===== src/rtl/axi_lite_if.sv =====
// AXI4-Lite bus bundle between the PS master and the PL register front end.
interface axi_lite_if #(
   parameter int ADDR_W = 32,
   parameter int DATA_W = 32
);
   logic [ADDR_W-1:0]   awaddr;
   logic                awvalid;
   logic                awready;
   logic [DATA_W-1:0]   wdata;
   logic [DATA_W/8-1:0] wstrb;
   logic                wvalid;
   logic                wready;
   logic [1:0]          bresp;
   logic                bvalid;
   logic                bready;
   logic [ADDR_W-1:0]   araddr;
   logic                arvalid;
   logic                arready;
   logic [DATA_W-1:0]   rdata;
   logic [1:0]          rresp;
   logic                rvalid;
   logic                rready;

   modport master (
      output awaddr, awvalid, wdata, wstrb, wvalid, bready, araddr, arvalid, rready,
      input  awready, wready, bresp, bvalid, arready, rdata, rresp, rvalid
   );

   modport slave (
      input  awaddr, awvalid, wdata, wstrb, wvalid, bready, araddr, arvalid, rready,
      output awready, wready, bresp, bvalid, arready, rdata, rresp, rvalid
   );
endinterface


===== src/rtl/axi_lite_slave_fe.sv =====
// AXI4-Lite responder front end: turns each AXI transaction into one internal
// we/re strobe, with region rejection, strobe checking and a per-access timeout.
//
// state  | meaning
// W_IDLE | collecting AW and W (either order), readies high for uncaptured channels
// W_EXEC | we held until wdone or timeout
// W_RESP | bvalid held until bready
// R_IDLE | arready high
// R_EXEC | re held until rdone or timeout
// R_RESP | rvalid held until rready
module axi_lite_slave_fe #(
   parameter int ADDR_W  = 32,
   parameter int DATA_W  = 32,
   parameter int TIMEOUT = 255
) (
   input  logic              clk,
   input  logic              rst,
   axi_lite_if.slave         s_axi,
   output logic              we,
   output logic [ADDR_W-1:0] waddr,
   output logic [DATA_W-1:0] wdata,
   input  logic              wdone,
   output logic              re,
   output logic [ADDR_W-1:0] raddr,
   input  logic [DATA_W-1:0] rdata,
   input  logic              rdone
);
   localparam int             STRB_W   = DATA_W / 8;
   localparam int             CNT_W    = (TIMEOUT > 0) ? $clog2(TIMEOUT + 1) : 1;
   localparam logic [CNT_W-1:0] CNT_LAST = CNT_W'((TIMEOUT > 0) ? TIMEOUT - 1 : 0);
   localparam logic           TO_EN    = (TIMEOUT > 0);
   localparam logic [1:0]     RESP_OKAY   = 2'b00;
   localparam logic [1:0]     RESP_SLVERR = 2'b10;
   localparam logic [1:0]     RESP_DECERR = 2'b11;

   typedef enum logic [1:0] {W_IDLE, W_EXEC, W_RESP} w_state_t;
   typedef enum logic [1:0] {R_IDLE, R_EXEC, R_RESP} r_state_t;

   w_state_t          w_state, w_state_d;
   r_state_t          r_state, r_state_d;
   logic              alive;
   logic              aw_cap, aw_cap_d, w_cap, w_cap_d;
   logic [ADDR_W-1:0] waddr_d, raddr_d;
   logic [DATA_W-1:0] wdata_d, rdata_q, rdata_d;
   logic [STRB_W-1:0] wstrb_q, wstrb_d;
   logic [1:0]        bresp_q, bresp_d, rresp_q, rresp_d;
   logic [CNT_W-1:0]  wcnt, wcnt_d, rcnt, rcnt_d;

   // Readies stay low during reset and come up one cycle after release.
   assign s_axi.awready = alive && (w_state == W_IDLE) && !aw_cap;
   assign s_axi.wready  = alive && (w_state == W_IDLE) && !w_cap;
   assign s_axi.arready = alive && (r_state == R_IDLE);
   assign s_axi.bvalid  = (w_state == W_RESP);
   assign s_axi.bresp   = bresp_q;
   assign s_axi.rvalid  = (r_state == R_RESP);
   assign s_axi.rresp   = rresp_q;
   assign s_axi.rdata   = rdata_q;
   assign we            = (w_state == W_EXEC);
   assign re            = (r_state == R_EXEC);

   always_comb begin
      w_state_d = w_state;
      aw_cap_d  = aw_cap;
      w_cap_d   = w_cap;
      waddr_d   = waddr;
      wdata_d   = wdata;
      wstrb_d   = wstrb_q;
      bresp_d   = bresp_q;
      wcnt_d    = wcnt;
      case (w_state)
         W_IDLE: begin
            if (s_axi.awvalid && s_axi.awready) begin
               aw_cap_d = 1'b1;
               waddr_d  = s_axi.awaddr;
            end
            if (s_axi.wvalid && s_axi.wready) begin
               w_cap_d = 1'b1;
               wdata_d = s_axi.wdata;
               wstrb_d = s_axi.wstrb;
            end
            // Decide in the completing handshake cycle so we rises next cycle.
            if (aw_cap_d && w_cap_d) begin
               if (waddr_d[ADDR_W-1 -: 2] == 2'b11) begin
                  bresp_d   = RESP_DECERR;
                  w_state_d = W_RESP;
               end else if (wstrb_d != '1) begin
                  bresp_d   = RESP_SLVERR;
                  w_state_d = W_RESP;
               end else begin
                  wcnt_d    = '0;
                  w_state_d = W_EXEC;
               end
            end
         end
         W_EXEC: begin
            if (wdone) begin
               bresp_d   = RESP_OKAY;
               w_state_d = W_RESP;
            end else if (TO_EN && (wcnt == CNT_LAST)) begin
               bresp_d   = RESP_SLVERR;
               w_state_d = W_RESP;
            end else begin
               wcnt_d = wcnt + CNT_W'(1);
            end
         end
         W_RESP: begin
            if (s_axi.bready) begin
               aw_cap_d  = 1'b0;
               w_cap_d   = 1'b0;
               w_state_d = W_IDLE;
            end
         end
         default: w_state_d = W_IDLE;
      endcase
   end

   always_comb begin
      r_state_d = r_state;
      raddr_d   = raddr;
      rdata_d   = rdata_q;
      rresp_d   = rresp_q;
      rcnt_d    = rcnt;
      case (r_state)
         R_IDLE: begin
            if (s_axi.arvalid && s_axi.arready) begin
               raddr_d   = s_axi.araddr;
               rcnt_d    = '0;
               r_state_d = R_EXEC;
            end
         end
         R_EXEC: begin
            if (rdone) begin
               rdata_d   = rdata;
               rresp_d   = RESP_OKAY;
               r_state_d = R_RESP;
            end else if (TO_EN && (rcnt == CNT_LAST)) begin
               rdata_d   = '0;
               rresp_d   = RESP_SLVERR;
               r_state_d = R_RESP;
            end else begin
               rcnt_d = rcnt + CNT_W'(1);
            end
         end
         R_RESP: begin
            if (s_axi.rready) r_state_d = R_IDLE;
         end
         default: r_state_d = R_IDLE;
      endcase
   end

   always_ff @(posedge clk or posedge rst) begin
      if (rst) begin
         alive   <= 1'b0;
         w_state <= W_IDLE;
         aw_cap  <= 1'b0;
         w_cap   <= 1'b0;
         waddr   <= '0;
         wdata   <= '0;
         wstrb_q <= '0;
         bresp_q <= RESP_OKAY;
         wcnt    <= '0;
      end else begin
         alive   <= 1'b1;
         w_state <= w_state_d;
         aw_cap  <= aw_cap_d;
         w_cap   <= w_cap_d;
         waddr   <= waddr_d;
         wdata   <= wdata_d;
         wstrb_q <= wstrb_d;
         bresp_q <= bresp_d;
         wcnt    <= wcnt_d;
      end
   end

   always_ff @(posedge clk or posedge rst) begin
      if (rst) begin
         r_state <= R_IDLE;
         raddr   <= '0;
         rdata_q <= '0;
         rresp_q <= RESP_OKAY;
         rcnt    <= '0;
      end else begin
         r_state <= r_state_d;
         raddr   <= raddr_d;
         rdata_q <= rdata_d;
         rresp_q <= rresp_d;
         rcnt    <= rcnt_d;
      end
   end
endmodule


===== src/flat_wrapper.sv =====
// flat-port wrapper written by rule: the top's interface ports become plain ports
module axi_lite_slave_fe_flat 
#(
   parameter int ADDR_W  = 32,
   parameter int DATA_W  = 32,
   parameter int TIMEOUT = 255
)
  (clk, rst, we, waddr, wdata, wdone, re, raddr, rdata, rdone, s_axi_awaddr, s_axi_awvalid, s_axi_wdata, s_axi_wstrb, s_axi_wvalid, s_axi_bready, s_axi_araddr, s_axi_arvalid, s_axi_rready, s_axi_awready, s_axi_wready, s_axi_bresp, s_axi_bvalid, s_axi_arready, s_axi_rdata, s_axi_rresp, s_axi_rvalid);
  axi_lite_if #(.ADDR_W(ADDR_W), .DATA_W(DATA_W)) s_axi_i ();
  input  logic clk;
  input  logic rst;
  output logic we;
  output logic [ADDR_W-1:0] waddr;
  output logic [DATA_W-1:0] wdata;
  input  logic wdone;
  output logic re;
  output logic [ADDR_W-1:0] raddr;
  input  logic [DATA_W-1:0] rdata;
  input  logic rdone;
  input wire logic [$bits(s_axi_i.awaddr)-1:0] s_axi_awaddr;
  input wire logic [$bits(s_axi_i.awvalid)-1:0] s_axi_awvalid;
  input wire logic [$bits(s_axi_i.wdata)-1:0] s_axi_wdata;
  input wire logic [$bits(s_axi_i.wstrb)-1:0] s_axi_wstrb;
  input wire logic [$bits(s_axi_i.wvalid)-1:0] s_axi_wvalid;
  input wire logic [$bits(s_axi_i.bready)-1:0] s_axi_bready;
  input wire logic [$bits(s_axi_i.araddr)-1:0] s_axi_araddr;
  input wire logic [$bits(s_axi_i.arvalid)-1:0] s_axi_arvalid;
  input wire logic [$bits(s_axi_i.rready)-1:0] s_axi_rready;
  output wire logic [$bits(s_axi_i.awready)-1:0] s_axi_awready;
  output wire logic [$bits(s_axi_i.wready)-1:0] s_axi_wready;
  output wire logic [$bits(s_axi_i.bresp)-1:0] s_axi_bresp;
  output wire logic [$bits(s_axi_i.bvalid)-1:0] s_axi_bvalid;
  output wire logic [$bits(s_axi_i.arready)-1:0] s_axi_arready;
  output wire logic [$bits(s_axi_i.rdata)-1:0] s_axi_rdata;
  output wire logic [$bits(s_axi_i.rresp)-1:0] s_axi_rresp;
  output wire logic [$bits(s_axi_i.rvalid)-1:0] s_axi_rvalid;
  assign s_axi_i.awaddr = s_axi_awaddr;
  assign s_axi_i.awvalid = s_axi_awvalid;
  assign s_axi_i.wdata = s_axi_wdata;
  assign s_axi_i.wstrb = s_axi_wstrb;
  assign s_axi_i.wvalid = s_axi_wvalid;
  assign s_axi_i.bready = s_axi_bready;
  assign s_axi_i.araddr = s_axi_araddr;
  assign s_axi_i.arvalid = s_axi_arvalid;
  assign s_axi_i.rready = s_axi_rready;
  assign s_axi_awready = s_axi_i.awready;
  assign s_axi_wready = s_axi_i.wready;
  assign s_axi_bresp = s_axi_i.bresp;
  assign s_axi_bvalid = s_axi_i.bvalid;
  assign s_axi_arready = s_axi_i.arready;
  assign s_axi_rdata = s_axi_i.rdata;
  assign s_axi_rresp = s_axi_i.rresp;
  assign s_axi_rvalid = s_axi_i.rvalid;
  axi_lite_slave_fe #(.ADDR_W(ADDR_W), .DATA_W(DATA_W), .TIMEOUT(TIMEOUT)) u_core (.clk(clk), .rst(rst), .s_axi(s_axi_i), .we(we), .waddr(waddr), .wdata(wdata), .wdone(wdone), .re(re), .raddr(raddr), .rdata(rdata), .rdone(rdone));
endmodule

===== config.mk =====
export PLATFORM = asap7
export DESIGN_NAME = axi_lite_slave_fe_flat
export DESIGN_NICKNAME = d
export VERILOG_FILES = /design/src/rtl/axi_lite_if.sv /design/src/rtl/axi_lite_slave_fe.sv /design/src/flat_wrapper.sv
export SDC_FILE = /design/constraint.sdc
export NUM_CORES = 1
export LEC_CHECK = 0
export BUFFER_PORTS_ARGS = -buffer_cell BUFx2_ASAP7_75t_R
export CELL_PAD_IN_SITES_DETAIL_PLACEMENT = 1
export CELL_PAD_IN_SITES_GLOBAL_PLACEMENT = 2
export CORE_MARGIN = 1
export CORE_UTILIZATION = 33
export CORNER = BC
export DETAILED_ROUTE_END_ITERATION = 10
export PLACE_DENSITY_LB_ADDON = 0.1
export SYNTH_ARGS = -nofsm -noshare
export SYNTH_HDL_FRONTEND = slang
export SYNTH_SLANG_ARGS = --single-unit

===== constraint.sdc =====
# times in ps, capacitances in fF
create_clock -name clk -period 454 [get_ports clk]
set_input_delay 45.4 -clock clk [delete_from_list [all_inputs] [get_ports clk]]
set_output_delay 45.4 -clock clk [all_outputs]
set_load 1 [all_outputs]

==> results of run 1 <==
sequential cells by signal (all words and copies together) (netlist names), 4 cells and up:
signal              count
u_core.wdata           32
u_core.waddr           32
u_core.wstrb_q          4
u_core.s_axi.rdata     32
u_core.wcnt             8
u_core.raddr           32
u_core.rcnt             8
power groups by stage:
stage | sequential, mW | combinational [mW] | clock [mW]
detailed placement | 0.956 | 0.916 | 0
floorplan | 0.941 | 0.620 | 0
finish | 0.942 | 0.927 | 0.507
global route | 0.956 | 0.987 | 0.534
global placement | 0.953 | 0.914 | 0
CTS | 0.945 | 0.940 | 0.518
layer usage:
metal | track usage (%) | vias up | wire [um]
M1 | - | 3101 | -
M2 | 17.3 | 4300 | 949
M3 | 16.0 | 432 | 1190
M4 | 3.16 | 183 | 213
M5 | 3.50 | 2 | 170
M6 | 0 | 0 | 0
M7 | 0 | - | 0
area by class of cell:
class                           instances  area (um2)  area share (%)
Tap cell                              130        3.79            2.61
Clock buffer                           23        4.49            3.10
Sequential cell                       158        59.9            41.3
Tie cell                              160        7.00            4.82
Timing Repair Buffer                  386        28.3            19.5
Clock inverter                          9       0.860           0.593
Inverter                              155        6.81            4.69
Multi-Input combinational cell        344        33.9            23.4
cell usage after synthesis (all sizes together):
cell type and number:
OR4 9, XOR2 3, AO21 39, DFFASRHQN 158
OA211 1, OA21 78, TIELO 1, NAND2 74
AOI22 2, TIEHI 1, OAI21 8, INV 155
NOR3 1, AND3 14, OR3 11, AO31 1
OR2 3, OA31 1, AOI21 2, AND2 48
XNOR2 1, AND5 3, AO221 2, OR5 2
AO32 32, AND4 2, BUF 35, NAND3 2
NOR2 5
worst max path at each step:
| stage | startpoint | endpoint | slack [ps] |
|---|---|---|---|
| 2_1_floorplan | rst | u_core.alive | 112 |
| 5_1_grt | u_core.r_state[0] | u_core.s_axi.rdata[24] | 186 |
| 6_report | u_core.r_state[0] | u_core.s_axi.rdata[24] | 198 |
| 3_5_place_dp | u_core.w_state[1] | u_core.wcnt[5] | 194 |
| 3_3_place_gp | u_core.w_state[1] | u_core.wcnt[5] | 194 |
| 4_1_cts | u_core.w_state[1] | u_core.wcnt[5] | 188 |
worst max-delay path, stage by stage, from the launching register on:
cell and delay (ps):
DFFASRHQNx1 49, INVx1 15, AND2x2 51, OAI21x1 78
AO32x1 46
through the flow:
stage / worst slack (ps) / power (mW) / instance area (um2) / std cells / hold WS (ps)
6_report: 198 / 2.38 / 145 / 1365 / -1.12
5_1_grt: 186 / 2.48 / 145 / 1365 / 0.459
4_1_cts: 188 / 2.40 / 145 / 1365 / 2.32
3_5_place_dp: 194 / 1.87 / 132 / 1230 / 41.0
3_3_place_gp: 194 / 1.87 / 132 / 1230 / 40.9
2_1_floorplan: 112 / 1.56 / 110 / 852 / 39.0
repair_timing:
item                       in CTS  in global routing
hold endpoints to repair      102                  0
setup endpoints to repair       0                  0
setup buffers                   0                  0
hold buffers                  103                  0
kinds of logic after synthesis:
kind of cell              Yosys count  share of synthesized area [%]
and+or+nand+nor                   174                           15.3
xor gates and xnor gates            4                          0.621
other                               2                         0.0847
AOI/OAI and AO/OA                 166                           16.9
buffers and inverters             190                           9.12
DFF                               158                           58.0
==> impl_results.md, run 1 <==
* Crit path DAT at around 310 ps
* Gr usage total at slightly above 8%
* Status: finished with violations
* Reg2reg end: u_core.s_axi.rdata[24]
* Seq cells post-synth at 158
* CTS Root Cell: BUFx4
* Total gr overflow at 0
* Sequential-to-total area share from yosys stat at a little under 60%
* Cells taking the most area after synthesis: DFFASRHQNx1 58%, OA21x2 7.7%, INVx1 6.6%, NAND2x1 6.2%, AND2x2 4.1%
* Total CTS buffers at 17
* Hold Fails Final Rpt at 2
* DR DRC count at 0
* ANT cells at 0
* Worst r2r src: u_core.r_state[0]
* Max Clock Freq at ~3900 MHz
* Post-Syn Area per Cell at roughly 0.15 um2
* Final setup violation count at 0
* CP Capture Type: flip-flop
* Unique cell type count in the Yosys netlist at 33
* Internal at ~1.6 mW
* Layout filler cell count at between 2000 and 2500
* Hold/Removal Path Class: in -> async
* Post-Syn Area at between 100 and 150 um2
* Hpwl dp at approximately 1800 um
* Clock share of power at 21.3%
* Clk buf depth at 2
* Post-Syn Instances at ~700
* R2R cell count at 4
* Via density at roughly 5.9
* DRT antenna net count at 0
* P_sw at 0.766 mW
* Detailed Route WL at between 2000 and 3000 um
* Layout cell share with drive strength beyond 1 at 45.3%
* Insertion delay to the later sink of the worst-skew pair at about 63 ps
* First-pass GRT wire length at 4070 um
* Most common cell after layout, fill and taps aside: BUFx2
* Rel. slew slack at 44.0%
* Area of the die at ~390 um2
* Worst path required time at 509 ps
* Seq pwr share at 39.7%
* Die Wd at 19.7 um
* Largest net degree at the start of global routing at between 70 and 80
* Number of cells upsized or downsized after cts at 0
* Worst VDD drop at approximately 3.2 mV
* Yosys warns at 1
* PwrDens at 16400 nW/um2
* Initial DRC Count at between 150 and 200
* Synth-to-layout area growth at 40.5%
* Setup Skew at approximately 4.5 ps
* Clock sink count at about 160
* Yosys top cell area share at 58.0%
* Worst-path clk slew at about 13 ps
* RSZ-0062 raised after global routing: no
* Die height at slightly below 20 um
* Setup Crit Path Kind: reg -> reg
* Drt pass-1 iters at 4
* H-tree levels at 4
* Max Cap Viol at 0
* Core area at 310 um2
* R2R Setup Slk at 198 ps
* Failing checks: negative hold slack
* Number of global-route vias before repair at 8298
* Fin Setup TNS at 0 ps
* Hold_ws at -1.12 ps
* Post-route minimum period at roughly 260 ps
* Final nets at ~1400
* I/O pins at 280
* Commonest cells after routing, fill and taps aside: 382 x BUFx2, 159 x TIEHIx1, 158 x DFFASRHQNx1
* DR vias at roughly 8000
* Cell row count at 65
* I/O Buffers at between 200 and 300
* Routed length per instance at ~1.8 um
* Final max-slew violation count at 0
* Cell taking the most area after synthesis: DFFASRHQNx1
* Placer Congestion at between 0.5 and 0.6
* Initial Utilization at about a third
* Sw Ratio at around 32%
* Final worst path period share at a little under three fifths
* CTS tree: done
* Worst-path maximum fanout at 35
* Slew @ Worst Pin at 179 ps
* Final Util at 46.8%
* Worst Setup Start Kind: flip-flop
* Leakage at between 60 and 70 nW
* Comb pwr share at about two fifths
Power figures use the tool's default switching activity.
==> inputs of run 2 (changes only) <==
--- a/config.mk
+++ b/config.mk
@@ -9,7 +9,7 @@
 export CELL_PAD_IN_SITES_DETAIL_PLACEMENT = 1
 export CELL_PAD_IN_SITES_GLOBAL_PLACEMENT = 2
 export CORE_MARGIN = 1
-export CORE_UTILIZATION = 33
+export CORE_UTILIZATION = 30
 export CORNER = BC
 export DETAILED_ROUTE_END_ITERATION = 10
 export PLACE_DENSITY_LB_ADDON = 0.1
==> constraint.sdc (replaced) <==
# times in ps, capacitances in fF
create_clock -name clk -period 222 [get_ports clk]
set_input_delay 22.2 -clock clk [delete_from_list [all_inputs] [get_ports clk]]
set_output_delay 22.2 -clock clk [all_outputs]
set_load 1 [all_outputs]
==> run 2 against run 1 <==
The run ends with negative setup slack unresolved. Final cell count up 23%. Die area increased by 9.0%. Global-route usage is 0.097 points higher. Largest cell class unchanged.
==> impl_results.md, run 2 (synthesized netlist as in run 1, its figures left out) <==
* Status: finished with violations (unchanged)
* Failing checks: negative setup slack (was negative hold slack)
* DRT antenna net count at 0 (unchanged)
* Worst r2r src: u_core.alive (was u_core.r_state[0])
* I/O Buffers at 278 (unchanged)
* PwrDens at 31700 nW/um2 (was 16400 nW/um2)
* Number of global-route vias before repair at 9033 (was 8298)
* Final setup violation count at 46 (was 0)
* Insertion delay to the later sink of the worst-skew pair at 63 ps (about the same)
* Slew @ Worst Pin at 166 ps (was 179 ps)
* Final worst path period share at 112% (was 56.4%)
* Most common cell after layout, fill and taps aside: BUFx2 (unchanged)
* Die Wd at 20.6 um (was 19.7 um)
* Core area at 340 um2 (was 310 um2)
* Initial Utilization at 30.4% (was 33.3%)
* Cell row count at 68 (was 65)
* DR DRC count at 0 (unchanged)
* Setup Skew at 4.32 ps (was 4.54 ps)
* First-pass GRT wire length at 4480 um (was 4070 um)
* Hold/Removal Path Class: in -> reg (was in -> async)
* Commonest cells after routing, fill and taps aside: 661 x BUFx2, 159 x TIEHIx1, 158 x DFFASRHQNx1 (was 382 x BUFx2, 159 x TIEHIx1, 158 x DFFASRHQNx1)
* H-tree levels at 4 (unchanged)
* Total gr overflow at 0 (unchanged)
* Fin Setup TNS at -637 ps (was 0 ps)
* Via density at 5.68 (was 5.87)
* Total chip power at 5.38 mW (was 2.38 mW)
* Initial DRC Count at 198 (was 175)
* Clock sink count at 158 (unchanged)
* Gr usage total at 8.21% (was 8.12%)
* ANT cells at 0 (unchanged)
* Worst-path maximum fanout at 69 (was 35)
* CP Capture Type: flip-flop (unchanged)
* Routed length per instance at 1.77 um (was 1.85 um)
* Worst VDD drop at 7.26 mV (was 3.20 mV)
* Wire length on M2 at 1110 um (was 949 um)
* Post-route minimum period at 248 ps (was 256 ps)
* Hpwl dp at 1890 um (was 1790 um)
* Final cell count without fillers at 1679 (was 1365)
* Largest net degree at the start of global routing at 73 (was 74)
* Total CTS buffers at 17 (unchanged)
* Hold path startpoint: s_axi_wvalid
* CTS Root Cell: BUFx4 (unchanged)
* Final max-slew violation count at 0 (unchanged)
* Setup Crit Path Kind: reg -> reg (unchanged)
* Crit path DAT at 296 ps (was 311 ps)
* Worst path required time at 271 ps (was 509 ps)
* Max Clock Freq at 4040 MHz (was 3900 MHz)
* Final nets at 1671 (was 1363)
* Detailed Route WL at 2980 um (was 2520 um)
* Worst Setup Start Kind: flip-flop (unchanged)
* CTS tree: done (unchanged)
* Drt pass-1 iters at 3 (was 4)
* I/O pins at 280 (unchanged)
* Setup WS post-layout at -25.6 ps (was 198 ps)
* Final Cell Area at 170 um2 (was 145 um2)
* DR vias at 9536 (was 8018)
* Clk buf depth at 2 (unchanged)
* Synth-to-layout area growth at 64.3% (was 40.5%)
* WL M4 at 230 um (was 213 um)
* Placed Cells incl. Taps at 1256 (was 1230)
* Die height at 20.6 um (was 19.7 um)
* Placer Congestion at 0.542 (was 0.551)
* Layout cell share with drive strength beyond 1 at 57.0% (was 45.3%)
* Hold Fails Final Rpt at 0 (was 2)
* Worst setup path startpoint: u_core.alive (was u_core.r_state[0])
* Placed Area at 135 um2 (was 132 um2)
* Worst-path clk slew at 12 ps (was 13 ps)
* Rel. slew slack at 48.3% (was 44.0%)
* Leakage at 86.4 nW (was 67.9 nW)
* WL M3 at 1470 um (was 1190 um)
* Max Cap Viol at 0 (unchanged)
* RSZ-0062 raised after global routing: yes (was no)
* Area of the die at 422 um2 (was 388 um2)
## run 2: cell types whose count changed in the layout (fill, tap and decap cells not counted), sizes merged
cell | previous run | this run
INV | 164 | 159
BUF | 409 | 722
## run 2: metal layers
metal | up-vias | part of all wire [%] | GRT usage [%]
M3 | 497 | 49 | 16.4
M1 | 3717 | - | -
M4 | 194 | 7.7 | 3.11
M6 | 0 | 0 | 0
M7 | - | 0 | 0
M5 | 0 | 5.4 | 3.62
M2 | 5128 | 37 | 17.2
## run 2: worst paths after layout
check / to / slack (ps) / cells past startpoint
max: u_core.raddr[30] / -26 / 6
min: u_core.w_cap / 3 / 4
max reg2reg: u_core.raddr[30] / -26 / 6
min reg2reg: u_core.s_axi.rresp[1] / 43 / 1
max in group asynchronous: u_core.raddr[12] / 164 / 6
min in group asynchronous: u_core.waddr[15] / 14 / 6
## run 2: layout make-up
cell class / count / area (um2)
clock buffer: 28 / 4.80
multi-input combinational: 344 / 34.7
clock inverter: 4 / 0.292
tap: 136 / 3.97
fill: 2563 / 170
sequential: 158 / 59.9
tie: 160 / 7.00
inverter: 155 / 6.82
timing repair buffer: 694 / 52.2
## run 2: repair_timing
action	4_1_cts	5_1_grt
pin swaps	0	4
setup buffers	1	10
endpoints found under the setup margin	2	54
gates cloned	0	1
hold buffers	261	118
resized for setup	3	19
endpoints found under the hold margin	160	57
## run 2: where the power goes
group	switching [mW]	total [mW]	internal (mW)
Combinational	1.01	2.46	1.45
Sequential	0.267	1.93	1.66
Clock	0.405	0.994	0.588
Total	1.69	5.38	3.69
## run 2: stage by stage
step | setup WS [ps] | hold slack, ps | util (%)
6_report | -25.6 | 3.42 | 49.9
3_3_place_gp | 12.8 | 31.9 | 39.6
3_5_place_dp | 11.5 | 31.0 | 39.6
5_1_grt | -6.37 | 1.09 | 49.9
4_1_cts | 3.27 | -29.7 | 46.7
2_1_floorplan | 4.97 | 17.7 | -
## run 2: worst max-delay path, stage by stage, from the launching register on
cell	delay, ps
DFFASRHQNx1	46
BUFx3	18
OR4x2	36
BUFx10	24
NAND2x1	26
OA21x2	19
BUFx2	14
==> inputs of run 3 (changes only) <==
==> constraint.sdc (replaced) <==
# times in ps, capacitances in fF
create_clock -name clk -period 222 [get_ports clk]
set_input_delay 44.4 -clock clk [delete_from_list [all_inputs] [get_ports clk]]
set_output_delay 44.4 -clock clk [all_outputs]
set_load 1 [all_outputs]
==> run 3 against run 2 <==
The run still ends with negative setup slack unresolved. Via count fell by 14%. Flip-flop and latch count did not move. Count of clock-buffer cells in the layout fell by 7. Clock power barely moved. Design area fell by 12%. Critical endpoint is now u_core.wdata[4].
==> impl_results.md, run 3 (synthesized netlist as in run 1, its figures left out) <==
* Status: finished with violations (unchanged)
* Failing checks: negative setup slack (unchanged)
* Sequential Area at 59.9 um2 (unchanged)
* Drt pass-1 iters at 3 (unchanged)
* Slew @ Worst Pin at 122 ps (was 166 ps)
* Setup Crit Path Kind: reg -> reg (unchanged)
* Final worst path period share at 105% (was 112%)
* Initial DRC Count at 165 (was 198)
* Hold path startpoint: s_axi_awaddr[14] (was s_axi_wvalid)
* Final setup violation count at 14 (was 46)
* Final cell count without fillers at 1401 (was 1679)
* Core area at 340 um2 (unchanged)
* Worst-path clk slew at 13 ps (was 12 ps)
* Sw Ratio at 32.5% (was 31.3%)
* Initial Utilization at 30.4% (unchanged)
* Worst Setup Start Kind: flip-flop (unchanged)
* RSZ-0062 raised after global routing: no (was yes)
* First-pass GRT wire length at 4110 um (was 4480 um)
* ANT cells at 0 (unchanged)
* Worst setup path startpoint: u_core.w_state[1] (was u_core.alive)
* M2 layer usage reported by global route at 16.2% (was 17.2%)
* Commonest cells after routing, fill and taps aside: 384 x BUFx2, 159 x TIEHIx1, 158 x DFFASRHQNx1 (was 661 x BUFx2, 159 x TIEHIx1, 158 x DFFASRHQNx1)
* Die Wd at 20.6 um (unchanged)
* Routed length per instance at 1.87 um (was 1.77 um)
* M4 usage at 3.14% (was 3.11%)
* Placed Cells incl. Taps at 1257 (was 1256)
* Max Cap Viol at 0 (unchanged)
* Total CTS buffers at 17 (unchanged)
* Final nets at 1393 (was 1671)
* I/O pins at 280 (unchanged)
* Total gr overflow at 0 (unchanged)
* Hold Fails Final Rpt at 0 (unchanged)
* Max stage delay on crit path at 48 ps (was 46 ps)
* CP max-delay cell: DFFASRHQNx1 (unchanged)
* CP Capture Type: flip-flop (unchanged)
* Hold_ws at 4.52 ps (was 3.42 ps)
* Die height at 20.6 um (unchanged)
* Rel. slew slack at 61.8% (was 48.3%)
* Comb pwr share at 41.0% (was 45.7%)
* I/O Buffers at 278 (unchanged)
* Buf/Inv on CP at 2 (was 3)
* Critical path, cell by cell: BUFx3, NAND2x2, OR4x2, BUFx24, NAND2x1, OA21x2 (was BUFx3, OR4x2, BUFx10, NAND2x1, OA21x2, BUFx2)
* Multi-input logic area at 34.6 um2 (was 34.7 um2)
* H-tree levels at 4 (unchanged)
* Clk buf depth at 2 (unchanged)
* GR Util M3 at 14.5% (was 16.4%)
* Worst r2r src: u_core.w_state[1] (was u_core.alive)
* Clock sink count at 158 (unchanged)
* Worst VDD drop at 7.73 mV (was 7.26 mV)
* PwrDens at 33100 nW/um2 (was 31700 nW/um2)
* Cell row count at 68 (unchanged)
* Worst path required time at 269 ps (was 271 ps)
* Via density at 5.85 (was 5.68)
* Layout filler cell count at 2310 (was 2563)
* Most common cell after layout, fill and taps aside: BUFx2 (unchanged)
* DR DRC count at 0 (unchanged)
* GR peak layer: M2 (unchanged)
* Hpwl dp at 1880 um (was 1890 um)
* Dpl ws at 8.63 ps (was 11.5 ps)
* Area of the die at 422 um2 (unchanged)
* Number of global-route vias before repair at 7974 (was 9033)
* Setup Skew at 4.48 ps (was 4.32 ps)
* P_sw at 1.60 mW (was 1.69 mW)
* Post-route minimum period at 232 ps (was 248 ps)
* Internal at 3.32 mW (was 3.69 mW)
* Insertion delay to the later sink of the worst-skew pair at 64 ps (was 63 ps)
* Layout cell share with drive strength beyond 1 at 47.4% (was 57.0%)
* Leakage at 72.5 nW (was 86.4 nW)
* Crit path DAT at 279 ps (was 296 ps)
* Largest net degree at the start of global routing at 73 (unchanged)
* Final Util at 43.8% (was 49.9%)
* Detailed Route WL at 2620 um (was 2980 um)
* DRT antenna net count at 0 (unchanged)
* Final max-slew violation count at 0 (unchanged)
* Placer Congestion at 0.552 (was 0.542)
* Max Clock Freq at 4300 MHz (was 4040 MHz)
* CTS tree: done (unchanged)
* Synth-to-layout area growth at 44.3% (was 64.3%)
* Delay-heaviest family, CP: simple AND/OR/NAND/NOR gates (unchanged)
* CTS Root Cell: BUFx4 (unchanged)
* Worst-path maximum fanout at 72 (was 69)
* DR vias at 8202 (was 9536)
* Gr usage total at 7.55% (was 8.21%)
* Seq pwr share at 38.8% (was 35.8%)
* Setup WS post-layout at -10.3 ps (was -25.6 ps)
* Hold/Removal Path Class: in -> reg (unchanged)
* Clock share of power at 20.2% (was 18.5%)
[run 3: final cells by class]
type,instances,area share (%)
Clock inverter,11,0.646
Timing Repair Buffer,416,21.2
Tap cell,136,2.66
Sequential cell,158,40.2
Tie cell,160,4.70
Inverter,155,4.61
Clock buffer,21,2.78
Multi-Input combinational cell,344,23.2
[run 3: worst register-to-register path: stages (launching register included)]
cell and delay, ps:
DFFASRHQNx1 48, BUFx3 18, NAND2x2 10, OR4x2 39, BUFx24 26, NAND2x1 57, OA21x2 18
[run 3: metrics by stage]
| step | total power [mW] | area, um2 | TNS (ps) |
|---|---|---|---|
| after floorplan | 3.18 | 110 | 0 |
| after global placement | 3.88 | 135 | 0 |
| after detailed placement | 3.88 | 135 | 0 |
| after CTS | 4.96 | 148 | -7.48 |
| after global routing | 5.11 | 149 | 0 |
| final | 4.93 | 149 | -102 |
[run 3: worst paths after layout]
path / end / slack, ps / cells after the start
worst max-delay path: u_core.wdata[4] / -10 / 6
worst min-delay path: u_core.waddr[14] / 5 / 3
worst max register to register: u_core.wdata[4] / -10 / 6
worst min register to register: u_core.s_axi.bresp[1] / 41 / 1
max in group asynchronous: u_core.rcnt[5] / 133 / 5
min in group asynchronous: u_core.waddr[28] / 16 / 4
[run 3: layer usage]
metal  up-vias  part of all wire, %  wire length (um)
M1        3161                    -                 -
M2        4440                   38              1000
M3         420                   47              1240
M4         181                  8.0               209
M5           0                  6.3               166
M6           0                    0                 0
M7           -                    0                 0
[run 3: timing repair]
| item | CTS | global route |
|---|---|---|
| hold buffers | 104 | 3 |
| pin swaps | 2 | 0 |
| setup buffers | 6 | 2 |
| hold endpoints to repair | 122 | 4 |
| gates resized for setup | 10 | 10 |
| setup endpoints to repair | 6 | 31 |
[run 3: power by group through the flow]
stage               Sequential (mW)  Clock [mW]  Combinational, mW
CTS                            1.91        1.02               2.03
floorplan                      1.92           0               1.27
global route                   1.94        1.05               2.13
detailed placement             1.93           0               1.95
finish                         1.91       0.996               2.02
global placement               1.93           0               1.95
